===== config.mk =====
export PLATFORM = asap7
export DESIGN_NAME = piso_ctrl
export DESIGN_NICKNAME = d
export VERILOG_FILES = /design/src/rtl/piso_pkg.sv /design/src/rtl/piso_shift_reg.sv /design/src/rtl/piso_ctrl.sv
export SDC_FILE = /design/constraint.sdc
export NUM_CORES = 1
export LEC_CHECK = 0
export BUFFER_PORTS_ARGS = -buffer_cell BUFx4_ASAP7_75t_R
export CAP_MARGIN = 20
export CORE_AREA = 0.8 0.8 4.9 5.1
export CORNER = BC
export DETAILED_ROUTE_END_ITERATION = 10
export DIE_AREA = 0 0 5.7 5.9
export PLACE_DENSITY = 0.67
export REMOVE_ABC_BUFFERS = 1
export SETUP_SLACK_MARGIN = 5.0
export SLEW_MARGIN = 10
export SYNTH_ARGS = -nofsm -noshare
export SYNTH_HDL_FRONTEND = slang
export SYNTH_HIERARCHICAL = 1
export SYNTH_MINIMUM_KEEP_SIZE = 0
export SYNTH_SLANG_ARGS = --single-unit

===== constraint.sdc =====
# times in ps, capacitances in fF
create_clock -name clk -period 467 [get_ports clk]
set_input_delay 93.4 -clock clk [delete_from_list [all_inputs] [get_ports clk]]
set_output_delay 93.4 -clock clk [all_outputs]
set_load 5 [all_outputs]

===== src/rtl/piso_pkg.sv =====
// rtl/piso_pkg.sv - shared state encoding and counter-width helper for the PISO sequencer
package piso_pkg;

  typedef enum logic [1:0] {
    ST_IDLE  = 2'd0,
    ST_SHIFT = 2'd1,
    ST_PAR   = 2'd2,
    ST_GAP   = 2'd3
  } state_t;

  function automatic int cnt_w(input int width);
    return $clog2(width + 1);
  endfunction

endpackage


===== src/rtl/piso_shift_reg.sv =====
// rtl/piso_shift_reg.sv - generic load/shift register, load wins over shift, MSB on sout
module piso_shift_reg #(
  parameter int WIDTH = 4
) (
  input  logic             clk,
  input  logic             rst,
  input  logic             load,
  input  logic             shift,
  input  logic [WIDTH-1:0] pin,
  output logic             sout
);

  logic [WIDTH-1:0] q;

  always_ff @(posedge clk or posedge rst) begin
    if (rst) begin
      q <= '0;
    end else if (load) begin
      q <= pin;
    end else if (shift) begin
      q <= {q[WIDTH-2:0], 1'b0};
    end
  end

  assign sout = q[WIDTH-1];

endmodule


===== src/rtl/piso_ctrl.sv =====
// rtl/piso_ctrl.sv - handshake-fed PISO sequencer with framing strobes and optional idle gap
// Optional trailing even-parity bit: define PISO_PARITY_EN.
module piso_ctrl
  import piso_pkg::*;
#(
  parameter int WIDTH    = 4,
  parameter int IDLE_GAP = 0
) (
  input  logic             clk,
  input  logic             rst,
  input  logic [WIDTH-1:0] din,
  input  logic             din_valid,
  output logic             din_ready,
  output logic             sout,
  output logic             sout_valid,
  output logic             frame_start,
  output logic             done,
  output logic             busy
);

  localparam int CNT_W = cnt_w(WIDTH);

  state_t           state, state_nx;
  logic [CNT_W-1:0] cnt, cnt_nx;
  logic [3:0]       gcnt, gcnt_nx;
  logic             accept, last, fin, msb;

  assign accept = din_valid & din_ready;

`ifdef PISO_PARITY_EN
  logic par;

  always_ff @(posedge clk or posedge rst) begin
    if (rst) begin
      par <= 1'b0;
    end else if (accept) begin
      par <= ^din;
    end
  end

  assign last = (state == ST_PAR);
`else
  assign last = (state == ST_SHIFT) && (cnt == '0);
`endif

  // Zero-gap builds accept the next word in the final frame cycle for bubble-free streaming.
  assign din_ready = !rst && ((state == ST_IDLE) || (last && (IDLE_GAP == 0)));

  piso_shift_reg #(.WIDTH(WIDTH)) u_sreg (
    .clk   (clk),
    .rst   (rst),
    .load  (accept),
    .shift (state == ST_SHIFT),
    .pin   (din),
    .sout  (msb)
  );

  always_ff @(posedge clk or posedge rst) begin
    if (rst) begin
      state <= ST_IDLE;
      cnt   <= '0;
      gcnt  <= '0;
    end else begin
      state <= state_nx;
      cnt   <= cnt_nx;
      gcnt  <= gcnt_nx;
    end
  end

  always_comb begin
    state_nx = state;
    cnt_nx   = cnt;
    gcnt_nx  = gcnt;
    fin      = 1'b0;
    case (state)
      ST_IDLE: begin
        if (accept) begin
          state_nx = ST_SHIFT;
          cnt_nx   = CNT_W'(WIDTH - 1);
        end
      end
      ST_SHIFT: begin
        if (cnt != '0) begin
          cnt_nx = cnt - 1'b1;
        end else begin
`ifdef PISO_PARITY_EN
          state_nx = ST_PAR;
`else
          fin = 1'b1;
`endif
        end
      end
      ST_PAR: begin
`ifdef PISO_PARITY_EN
        fin = 1'b1;
`else
        state_nx = ST_IDLE;
`endif
      end
      ST_GAP: begin
        if (gcnt == '0) begin
          state_nx = ST_IDLE;
        end else begin
          gcnt_nx = gcnt - 1'b1;
        end
      end
      default: state_nx = ST_IDLE;
    endcase

    if (fin) begin
      if (IDLE_GAP > 0) begin
        state_nx = ST_GAP;
        gcnt_nx  = 4'(IDLE_GAP - 1);
      end else if (accept) begin
        state_nx = ST_SHIFT;
        cnt_nx   = CNT_W'(WIDTH - 1);
      end else begin
        state_nx = ST_IDLE;
      end
    end
  end

  always_comb begin
    sout_valid  = (state == ST_SHIFT);
    sout        = (state == ST_SHIFT) ? msb : 1'b0;
`ifdef PISO_PARITY_EN
    if (state == ST_PAR) begin
      sout_valid = 1'b1;
      sout       = par;
    end
`endif
    frame_start = (state == ST_SHIFT) && (cnt == CNT_W'(WIDTH - 1));
    done        = last;
    busy        = (state != ST_IDLE);
  end

endmodule


# Word-level counts from Yosys, hierarchy flattened
# Cells that the tools add are included.
# classes
addsub,2
eq_ne,6
n_mux,15
bitwise_logic,2
reduce_logical,14
# op_table
operator,count
3-bit 2-to-1 mux,4
4-bit 2-to-1 mux,2
2-bit 2-to-1 mux,3
"3-bit inequality test, second input constant",2
2-bit case mux with 3 select lines,1
3-bit case mux with 2 select lines,1
"2-bit == test, second input constant",2
4-bit zero test,1
1-bit 2-to-1 mux,4
2-bit nonzero test,2
4-bit nonzero test,1
"4-bit by 1-bit subtractor with 4-bit output, second input constant",1
"3-bit by 2-bit == test with 1-bit output, second input constant",1
1-bit logical AND,3
3-bit zero test,1
3-bit AND reduction,1
3-bit nonzero test,1
"3-bit by 1-bit subtractor with 3-bit output, second input constant",1
"2-bit by 1-bit == test with 1-bit output, second input constant",1
2-bit zero test,1
2-bit AND reduction,1
1-bit bitwise AND,1
1-bit zero test,1
1-bit logical OR,1
1-bit NOT,1
# word_totals
reg_bits,13
input_bits,7

# Logic depth before layout (Yosys ltp)
# Gate-level depths: netlist of the first run.
# logic_depth
depth_word,9
ltp_mapped,6

# Cells and area by module
# Netlist of the first run, hierarchy kept.
# modules_own_cells
mod,n_inst,cells_each,area_each_um2,seq_area_each_um2
piso_ctrl,1,30,3.893,1.516
piso_shift_reg,1,22,3.091,1.516

# Worst setup path after synthesis of the first run
# Ideal clock, no wire load.
# synth_timing
path_kind,input to output
startpoint,in rst
endpoint,out din_ready
arrival_time_ps,130.5
required_ps,373.6
path_slack_ps,243.1
stages,2
n_path_buf,0
path_cell_list,INVx1 -> AND2x2
# synth_between
elab_chain_cells,2
# synth_lines
element,line,source
start: declaration,piso_ctrl.sv:10,"input logic rst,"
1-bit zero test (no source line),n/a,
1-bit logical AND,piso_ctrl.sv:47,assign din_ready = !rst && ((state == ST_IDLE) || (last && (IDLE_GAP == 0)));
end: declaration,piso_ctrl.sv:13,"output logic din_ready,"
# Every way passes these cells.

# Worst setup path in the final report of the first run
# Ends and elaborated chain as after synthesis.

==> results of run 1 <==
worst register-to-register path, stage by stage (launching register included):
cell         delay (ps)
DFFASRHQNx1          55
AND2x2               26
AO21x1               21
AND2x2               23
INVx3                10
OA211x2              20
AO21x2               12
cell families (layout without fill, tap and decap cells):
kind of cell / count (synthesis) / after routing / share of synthesized area [%]
buf+inv: 14 / 26 / 12.73
simple gates: 11 / 11 / 13.99
flops: 8 / 8 / 43.42
xor+xnor: 1 / 1 / 2.296
other cells: 2 / 8 / 1.253
compound gates: 16 / 16 / 26.30
layer usage:
layer / vias up / GRT usage [%] / routed length, um
M7: - / 0 / 0
M3: 29 / 7.298 / 43
M6: 0 / 0 / 0
M5: 0 / 2.234 / 4
M2: 254 / 10.11 / 49
M4: 9 / 1.724 / 9
M1: 193 / - / -
through the flow:
stage	total power (W)	instance area, sq um	worst slack [ps]	hold WS, ps	util (%)
4_1_cts	0.0001773	9.200	204.8	51.00	56.09
6_report	0.0001768	9.200	204.7	50.78	56.09
2_1_floorplan	0.0001366	6.882	237.9	47.48	-
5_1_grt	0.0001833	9.200	201.3	52.69	56.09
3_3_place_gp	0.0001595	8.981	204.9	50.36	54.76
3_5_place_dp	0.0001602	8.981	204.8	50.92	54.76
sequential cells by signal (all words and copies together), names as in the netlist:
register,count
u_sreg/q,4
cnt,3
state,1
Yosys cell counts, types with 2 or more instances:
cell	number	area, sq um
TIEHIx1	2	0.08748
DFFASRHQNx1	8	3.033
NAND2x1	3	0.2624
AO21x2	3	0.3062
AO21x1	2	0.1750
AND2x2	6	0.5249
INVx1	9	0.3937
BUFx6f	2	0.2916
OAI21x1	3	0.3499
OA211x2	4	0.4666
worst max-delay path by stage:
stage	depth (start not counted)	slack (ps)	end
after global placement	4	205	din_ready
after detailed placement	4	205	din_ready
final	4	205	din_ready
after global routing	4	201	din_ready
after floorplan	2	238	done
after CTS	4	205	din_ready
area by class of cell:
| cell class | count | area (sq um) |
|---|---|---|
| tie cells | 8 | 0.3499 |
| well taps | 30 | 0.8748 |
| inverters | 11 | 0.5249 |
| multi-input cells | 28 | 2.974 |
| flip-flops and latches | 8 | 3.033 |
| repair buffers | 12 | 1.225 |
| fillers | 106 | 7.203 |
| clock buffers | 3 | 0.2187 |
power breakdown:
group / internal (W) / switching (W) / total [W] / leakage (nW)
clock network: 0.00000862 / 0.00000883 / 0.0000174 / 0.130
registers: 0.0000421 / 0.0000139 / 0.0000560 / 0.919
logic: 0.0000560 / 0.0000473 / 0.000103 / 3.14
==> flow_summary.toml, run 1 <==
[critical_path]
cp_top_family = "buffers and inverters"
cp-end-kind = "output pin"
slowest_stage = "BUFx4"
crit_buf_inv = 3
crit_path_start = "rst"
r2r_slack_ps = 287
cp_max_fo = 6
cpMostUsedCell = "BUFx4"
reg2reg_to = "u_sreg/q[1]$_DFFE_PP0P_"
required_ps = 374
r2r_start = "cnt[1]$_DFF_PP0_"
reg2reg_depth = 6
crit_path_max_incr_delay_ps = 21
critPathKind = "in2out"
cp_cell_sequence = "BUFx4, INVx1, AND2x2, BUFx4"
arrival_ps = 169
start_kind = "input pin"

[detailed_routing]
routedWlPerCell_um = 1.070
ant_nets = 0
drt_iter0_drc = 0
viasPerCell = 4.850
vias = 485
remaining_drc_errors = 0
dr.pass1.iters = 1
routed_wl_um = 107

[outcome]
status = "finished, final reports clean"

[timing]
rsz0062_at_grt = "no"
fin_crit_ps = 262.3
fin_skew_ps = 0.6735
final-hold-violation-count = 0
drv_slew = 0
max_slew_margin_pct = 84.11
setup_tns_ps = 0
fmax_ghz = 3.813
period_share_pct = 56.16
worst_pin_slew_ps = 50.86
setup_viol = 0

[finish]
layout_commonest_cell = "BUFx4"
final_layout_size_suffix_gt1_share_pct = 47.14
final_nets = 79
layoutNonFillerInstCount = 100
num_antenna_cells = 0
syn_to_final_growth_pct = 31.73
layout_common_cells = "BUFx4, INVx1, DFFASRHQNx1, TIEHIx1, AND2x2"

[floorplanning]
initial_core_util_pct = 42.58
die_x_um = 5.700
rows = 15
dieArea_sq_um = 33.63
io_pins = 13
die_height_um = 5.900
core-area_sq_um = 16.40

[logic_synthesis]
synth-main-ff-cell = "DFFASRHQNx1"
yosysUniqueCellTypes = 20
synthCells = 52
synth_warnings = 33
synthArstFlopShare_pct = 100.0
syn_avg_cell_area_sq_um = 0.1343
ys_seq_area_share_pct = 43.42
synth_area_sq_um = 6.984
ys_ff_latch = 8

[clock_network]
cts_hold_buf = 0
h-tree-depth = 1
cts.sinks = 8
clockBufferDepth = 2
clk_pin_slew_ps = 12
cts_setup_buffers = 0
cts_root_buf = "BUFx2"
cts_tree = "done"
cts-resized-gates = 0
cts-buffers-inserted = 3
clk_latency_ps = 27

[job]
maxCapViolCount = 0

[hold_path]
hold_class = "reg2reg"
hold_start = "u_sreg/q[0]$_DFFE_PP0P_"
hold_end = "u_sreg/q[0]$_DFFE_PP0P_"
holdPathStages = 2

[power_and_ir_drop]
irDropWorstVdd_mv = 3.846
p_per_area_mw_per_mm2 = 19210
p_leak_nw = 4.194

[global_route]
grt_pass1_vias = 464
gr-total-overflow = 0
grt_max_degree = 14
grt_usage_pct = 4.325
grt_pass1_wl_um = 182

[placed_design]
numPortBuffers = 12
dp.cells = 97
gp_congestion = 0.4610
hpwl_um = 86.60
(Power assumes the default switching activity.)
==> run 2: changes to the inputs <==
Settings changed: PLACE_DENSITY 0.67 to 0.69.
Clock period 467 ps to 223 ps, I/O delays scaled along.
==> run 2 against run 1 <==
Non-clock buffer count is 1 higher; sequential share of layout area is 0.31 points lower; routed wire length is 5.6% higher; first-iteration DRC count is 4 higher; clock power is 110% higher; sequential cell count stayed put; combinational power is 120% higher; highest routed layer unchanged.
==> flow_summary.toml, run 2 (same netlist as run 1, synthesis figures left out) <==
[timing]
worst_pin_slew_ps = 50.63
fmax_ghz = 4.772
final-hold-violation-count = 0
setup_viol = 0
fin_crit_ps = 209.6
fin_skew_ps = 1.012
max_slew_margin_pct = 84.18
setup_ws_ps = 13.44
setup_tns_ps = 0
period_share_pct = 93.97
drv_slew = 0
rsz0062_at_grt = "no"

[floorplanning]
io_pins = 13
die_height_um = 5.900
dieArea_sq_um = 33.63
rows = 15
core-area_sq_um = 16.40
initial_core_util_pct = 42.58
die_x_um = 5.700

[clock_network]
cts_tree = "done"
cts-buffers-inserted = 3
cts.sinks = 8
clk_latency_ps = 27
clk_pin_slew_ps = 11
h-tree-depth = 1
cts_hold_buf = 0
clockBufferDepth = 2
cts_root_buf = "BUFx2"

[global_route]
grt_usage_pct = 4.391
gr-total-overflow = 0
grt_pass1_vias = 435
grt_pass1_wl_um = 185
grt_max_degree = 14

[finish]
layout_commonest_cell = "BUFx4"
final_nets = 80
num-fill-cells = 85
layout_common_cells = "BUFx4, INVx1, DFFASRHQNx1, TIEHIx1, AND2x2"
syn_to_final_growth_pct = 32.98
final_layout_size_suffix_gt1_share_pct = 47.89
regMostFlops = "u_sreg/q"
num_antenna_cells = 0
top_regs = "u_sreg/q (4), cnt (3), state (1)"
largest_reg_flops = 4

[power_and_ir_drop]
p_per_area_mw_per_mm2 = 40380
p_leak_nw = 4.266
irDropWorstVdd_mv = 9.103

[hold_path]
hold_class = "in2async"

[critical_path]
arrival_ps = 165
required_ps = 178
r2r_start = "cnt[0]$_DFF_PP0_"
cp_max_fo = 13
start_kind = "flip-flop"
reg2reg_to = "u_sreg/q[2]$_DFFE_PP0P_"
r2r_slack_ps = 45
cp-end-kind = "output pin"
critPathKind = "reg2out"
reg2reg_depth = 6

[outcome]
status = "finished, final reports clean"

[placed_design]
place_ws_ps = 39.76
hpwl_um = 89.50
numPortBuffers = 12
gp_congestion = 0.4760

[detailed_routing]
m4WireLength_um = 11
ant_nets = 0
wl_m2_um = 51
dr.pass1.iters = 2
wl_m3_um = 46
remaining_drc_errors = 0
vias = 503
viasPerCell = 4.980
routed_wl_um = 113
drt_iter0_drc = 4
routedWlPerCell_um = 1.119

[job]
maxCapViolCount = 0
-- run 2: cell types whose count changed in the layout (fill, tap and decap cells not counted) --
cell / previous run / this run
BUFx3: 0 / 1
-- run 2: where the power goes --
part / switching [W] / internal, W / leakage [nW]
clock network: 0.0000177 / 0.0000180 / 0.130
logic: 0.000103 / 0.000121 / 3.22
registers: 0.0000266 / 0.0000882 / 0.919
total: 0.000147 / 0.000228 / 4.27
-- run 2: worst max-delay path by stage --
stage	end	from
after CTS	din_ready	cnt[1]$_DFF_PP0_
after global placement	u_sreg/q[2]$_DFFE_PP0P_	rst
after detailed placement	u_sreg/q[2]$_DFFE_PP0P_	rst
after floorplan	done	state[0]$_DFFE_PP0P_
after global routing	done	state[0]$_DFFE_PP0P_
final	done	state[0]$_DFFE_PP0P_
-- run 2: final cells by class --
class	instances	area, sq um	share of cell area (%)
flip-flops and latches	8	3.033	32.65
tie cells	8	0.3499	3.768
multi-input cells	28	2.974	32.03
inverters	11	0.5249	5.651
well taps	30	0.8748	9.419
clock buffers	3	0.2187	2.355
repair buffers	13	1.312	14.13
-- run 2: metal layers --
| metal | part of all wire (%) | global-route usage, % | vias to the layer above |
|---|---|---|---|
| M1 | - | - | 195 |
| M3 | 41 | 6.805 | 28 |
| M4 | 9.7 | 1.970 | 8 |
| M6 | 0 | 0 | 0 |
| M7 | 0 | 0 | - |
| M5 | 3.5 | 1.971 | 0 |
| M2 | 45 | 10.99 | 272 |
-- run 2: through the flow --
step / instances / utilization (%) / hold WS, ps / power (W) / instance area, sq um
2_1_floorplan: 55 / - / 39.86 / 0.0002862 / 6.882
3_3_place_gp: 97 / 54.76 / 50.92 / 0.0003352 / 8.981
3_5_place_dp: 97 / 54.76 / 51.14 / 0.0003357 / 8.981
4_1_cts: 100 / 56.09 / 25.80 / 0.0003714 / 9.200
5_1_grt: 101 / 56.62 / 26.33 / 0.0003894 / 9.287
6_report: 101 / 56.62 / 25.19 / 0.0003750 / 9.287
-- run 2: timing repair --
item / 4_1_cts / 5_1_grt
setup endpoints to repair: 0 / 1
setup buffers: 0 / 1
resized for setup: 0 / 0
-- run 2: worst max-delay path: stages, from the launching register on --
cell	delay [ps]
DFFASRHQNx1	61
INVx2	31
AND3x1	24
BUFx4	21
==> run 3: changes to the inputs <==
Clock period 223 ps to 190 ps, I/O delays scaled along.
==> run 3 against run 2 <==
Final cell count grew 8.9%; largest cell class unchanged; sequential power grew 6%; critical endpoint unchanged; worst setup slack lost 2.8 ps; clock power grew 20%; routed wire length grew 7.1%.
==> flow_summary.toml, run 3 (same netlist as run 1, synthesis figures left out) <==
[clock_network]
cts_tree = "done"
cts_hold_buf = 0
cts_root_buf = "BUFx2"
h-tree-depth = 1
cts-buffers-inserted = 3
clockBufferDepth = 2
clk_pin_slew_ps = 12
cts.sinks = 8
clk_latency_ps = 28

[critical_path]
slowest_stage = "DFFASRHQNx1"
crit_path_max_incr_delay_ps = 47
cp_cell_sequence = "BUFx6f, INVx2, AND3x1, BUFx4"
arrival_ps = 141
start_kind = "flip-flop"
required_ps = 152
cp-end-kind = "output pin"
cp_max_fo = 5
critPathKind = "reg2out"

[floorplanning]
dieArea_sq_um = 33.63
die_x_um = 5.700
io_pins = 13
initial_core_util_pct = 42.58
core-area_sq_um = 16.40
die_height_um = 5.900
rows = 15

[placed_design]
place_ws_ps = 25.37
hpwl_um = 91.20
numPortBuffers = 12
gp_congestion = 0.4773

[timing]
final-hold-violation-count = 0
setup_tns_ps = 0
fmax_ghz = 5.576
setup_ws_ps = 10.65
setup_viol = 0
fin_crit_ps = 179.4
whs_ps = 19.28
drv_slew = 0
rsz0062_at_grt = "no"
period_share_pct = 94.39
worst_pin_slew_ps = 39.50
fin_skew_ps = 1.584
max_slew_margin_pct = 87.66

[detailed_routing]
m4WireLength_um = 12
drt_iter0_drc = 8
wl_m2_um = 44
viasPerCell = 4.882
wl_m3_um = 58
vias = 537
routed_wl_um = 121
routedWlPerCell_um = 1.100
dr.pass1.iters = 2
ant_nets = 0
remaining_drc_errors = 0

[power_and_ir_drop]
switchingPower_w = 0.0001846
clock_power_share_pct = 8.8
power.internal_w = 0.0003054
irDropWorstVdd_mv = 11.25
p_leak_nw = 5.166
p_per_area_mw_per_mm2 = 48150
combPwrFrac_pct = 66.3
p_sw_share_pct = 37.68
pwr-share-seq_pct = 24.9

[job]
maxCapViolCount = 0

[global_route]
gr-total-overflow = 0
grt_pass1_wl_um = 202
grt_max_degree = 10
grt_pass1_vias = 514
grt_usage_pct = 4.941

[finish]
layout_common_cells = "BUFx4, INVx1, BUFx3, DFFASRHQNx1, TIEHIx1"
regMostFlops = "u_sreg/q"
syn_to_final_growth_pct = 45.72
layout_commonest_cell = "BUFx4"
final_layout_size_suffix_gt1_share_pct = 55.00
largest_reg_flops = 4
num-fill-cells = 95
seqCellArea_sq_um = 3.033
fin_util_pct = 62.04
final_nets = 89
num_antenna_cells = 0
multi_input_area_sq_um = 2.989
top_regs = "u_sreg/q (4), cnt (3), state (1)"

[hold_path]
hold_class = "in2async"

[outcome]
status = "finished, final reports clean"
[run 3: changes by cell type in the layout (fill, tap and decap cells not counted), sizes merged]
cell / delta
BUF: +9
[run 3: power by group through the flow]
stage | clock [W] | combinational [W] | sequential, W
2_1_floorplan | 0 | 0.000201 | 0.000135
3_3_place_gp | 0 | 0.000283 | 0.000129
3_5_place_dp | 0 | 0.000283 | 0.000130
4_1_cts | 0.0000435 | 0.000317 | 0.000122
5_1_grt | 0.0000456 | 0.000338 | 0.000124
6_report | 0.0000429 | 0.000325 | 0.000122
[run 3: final timing paths]
check                                         from                      end  slack (ps)  depth (start not counted)
setup reg to reg                  cnt[0]$_DFF_PP0_  u_sreg/q[2]$_DFFE_PP0P_          18                          7
hold / removal                                 rst  u_sreg/q[3]$_DFFE_PP0P_          19                          2
setup / recovery              state[0]$_DFFE_PP0P_                     done          11                          4
max in group asynchronous                      rst         cnt[0]$_DFF_PP0_         147                          3
hold reg to reg            u_sreg/q[0]$_DFFE_PP0P_  u_sreg/q[0]$_DFFE_PP0P_          50                          2
min in group clk                               rst     state[0]$_DFFE_PP0P_          21                          2
[run 3: area by class of cell]
class,count,share of cell area [%]
tie cells,8,3.438
repair buffers,22,21.49
multi-input cells,28,29.37
well taps,30,8.596
inverters,11,5.158
flip-flops and latches,8,29.80
clock buffers,3,2.149
[run 3: critical path, delay by kind of cell, from the launching register on]
| family | cells | cell delay (ps) |
|---|---|---|
| buf+inv | 3 | 48 |
| simple gates | 1 | 18 |
| flops | 1 | 47 |
[run 3: layer usage]
metal / up-vias / part of all wire [%] / track usage, %
M4: 10 / 9.9 / 2.217
M5: 0 / 4.1 / 2.760
M2: 278 / 36 / 9.681
M1: 213 / - / -
M3: 36 / 48 / 9.665
M7: - / 0 / 0
M6: 0 / 0 / 0
[run 3: repair_timing]
item | CTS | global route
setup buffers | 4 | 2
resized for setup | 1 | 2
pin swaps | 2 | 1
endpoints found under the setup margin | 3 | 2
[run 3: stage by stage]
| step | std cells | cell area, sq um | total power, W |
|---|---|---|---|
| 2_1_floorplan | 55 | 6.882 | 0.0003359 |
| 3_3_place_gp | 101 | 9.331 | 0.0004118 |
| 3_5_place_dp | 101 | 9.331 | 0.0004129 |
| 4_1_cts | 108 | 9.973 | 0.0004830 |
| 5_1_grt | 110 | 10.18 | 0.0005077 |
| 6_report | 110 | 10.18 | 0.0004900 |
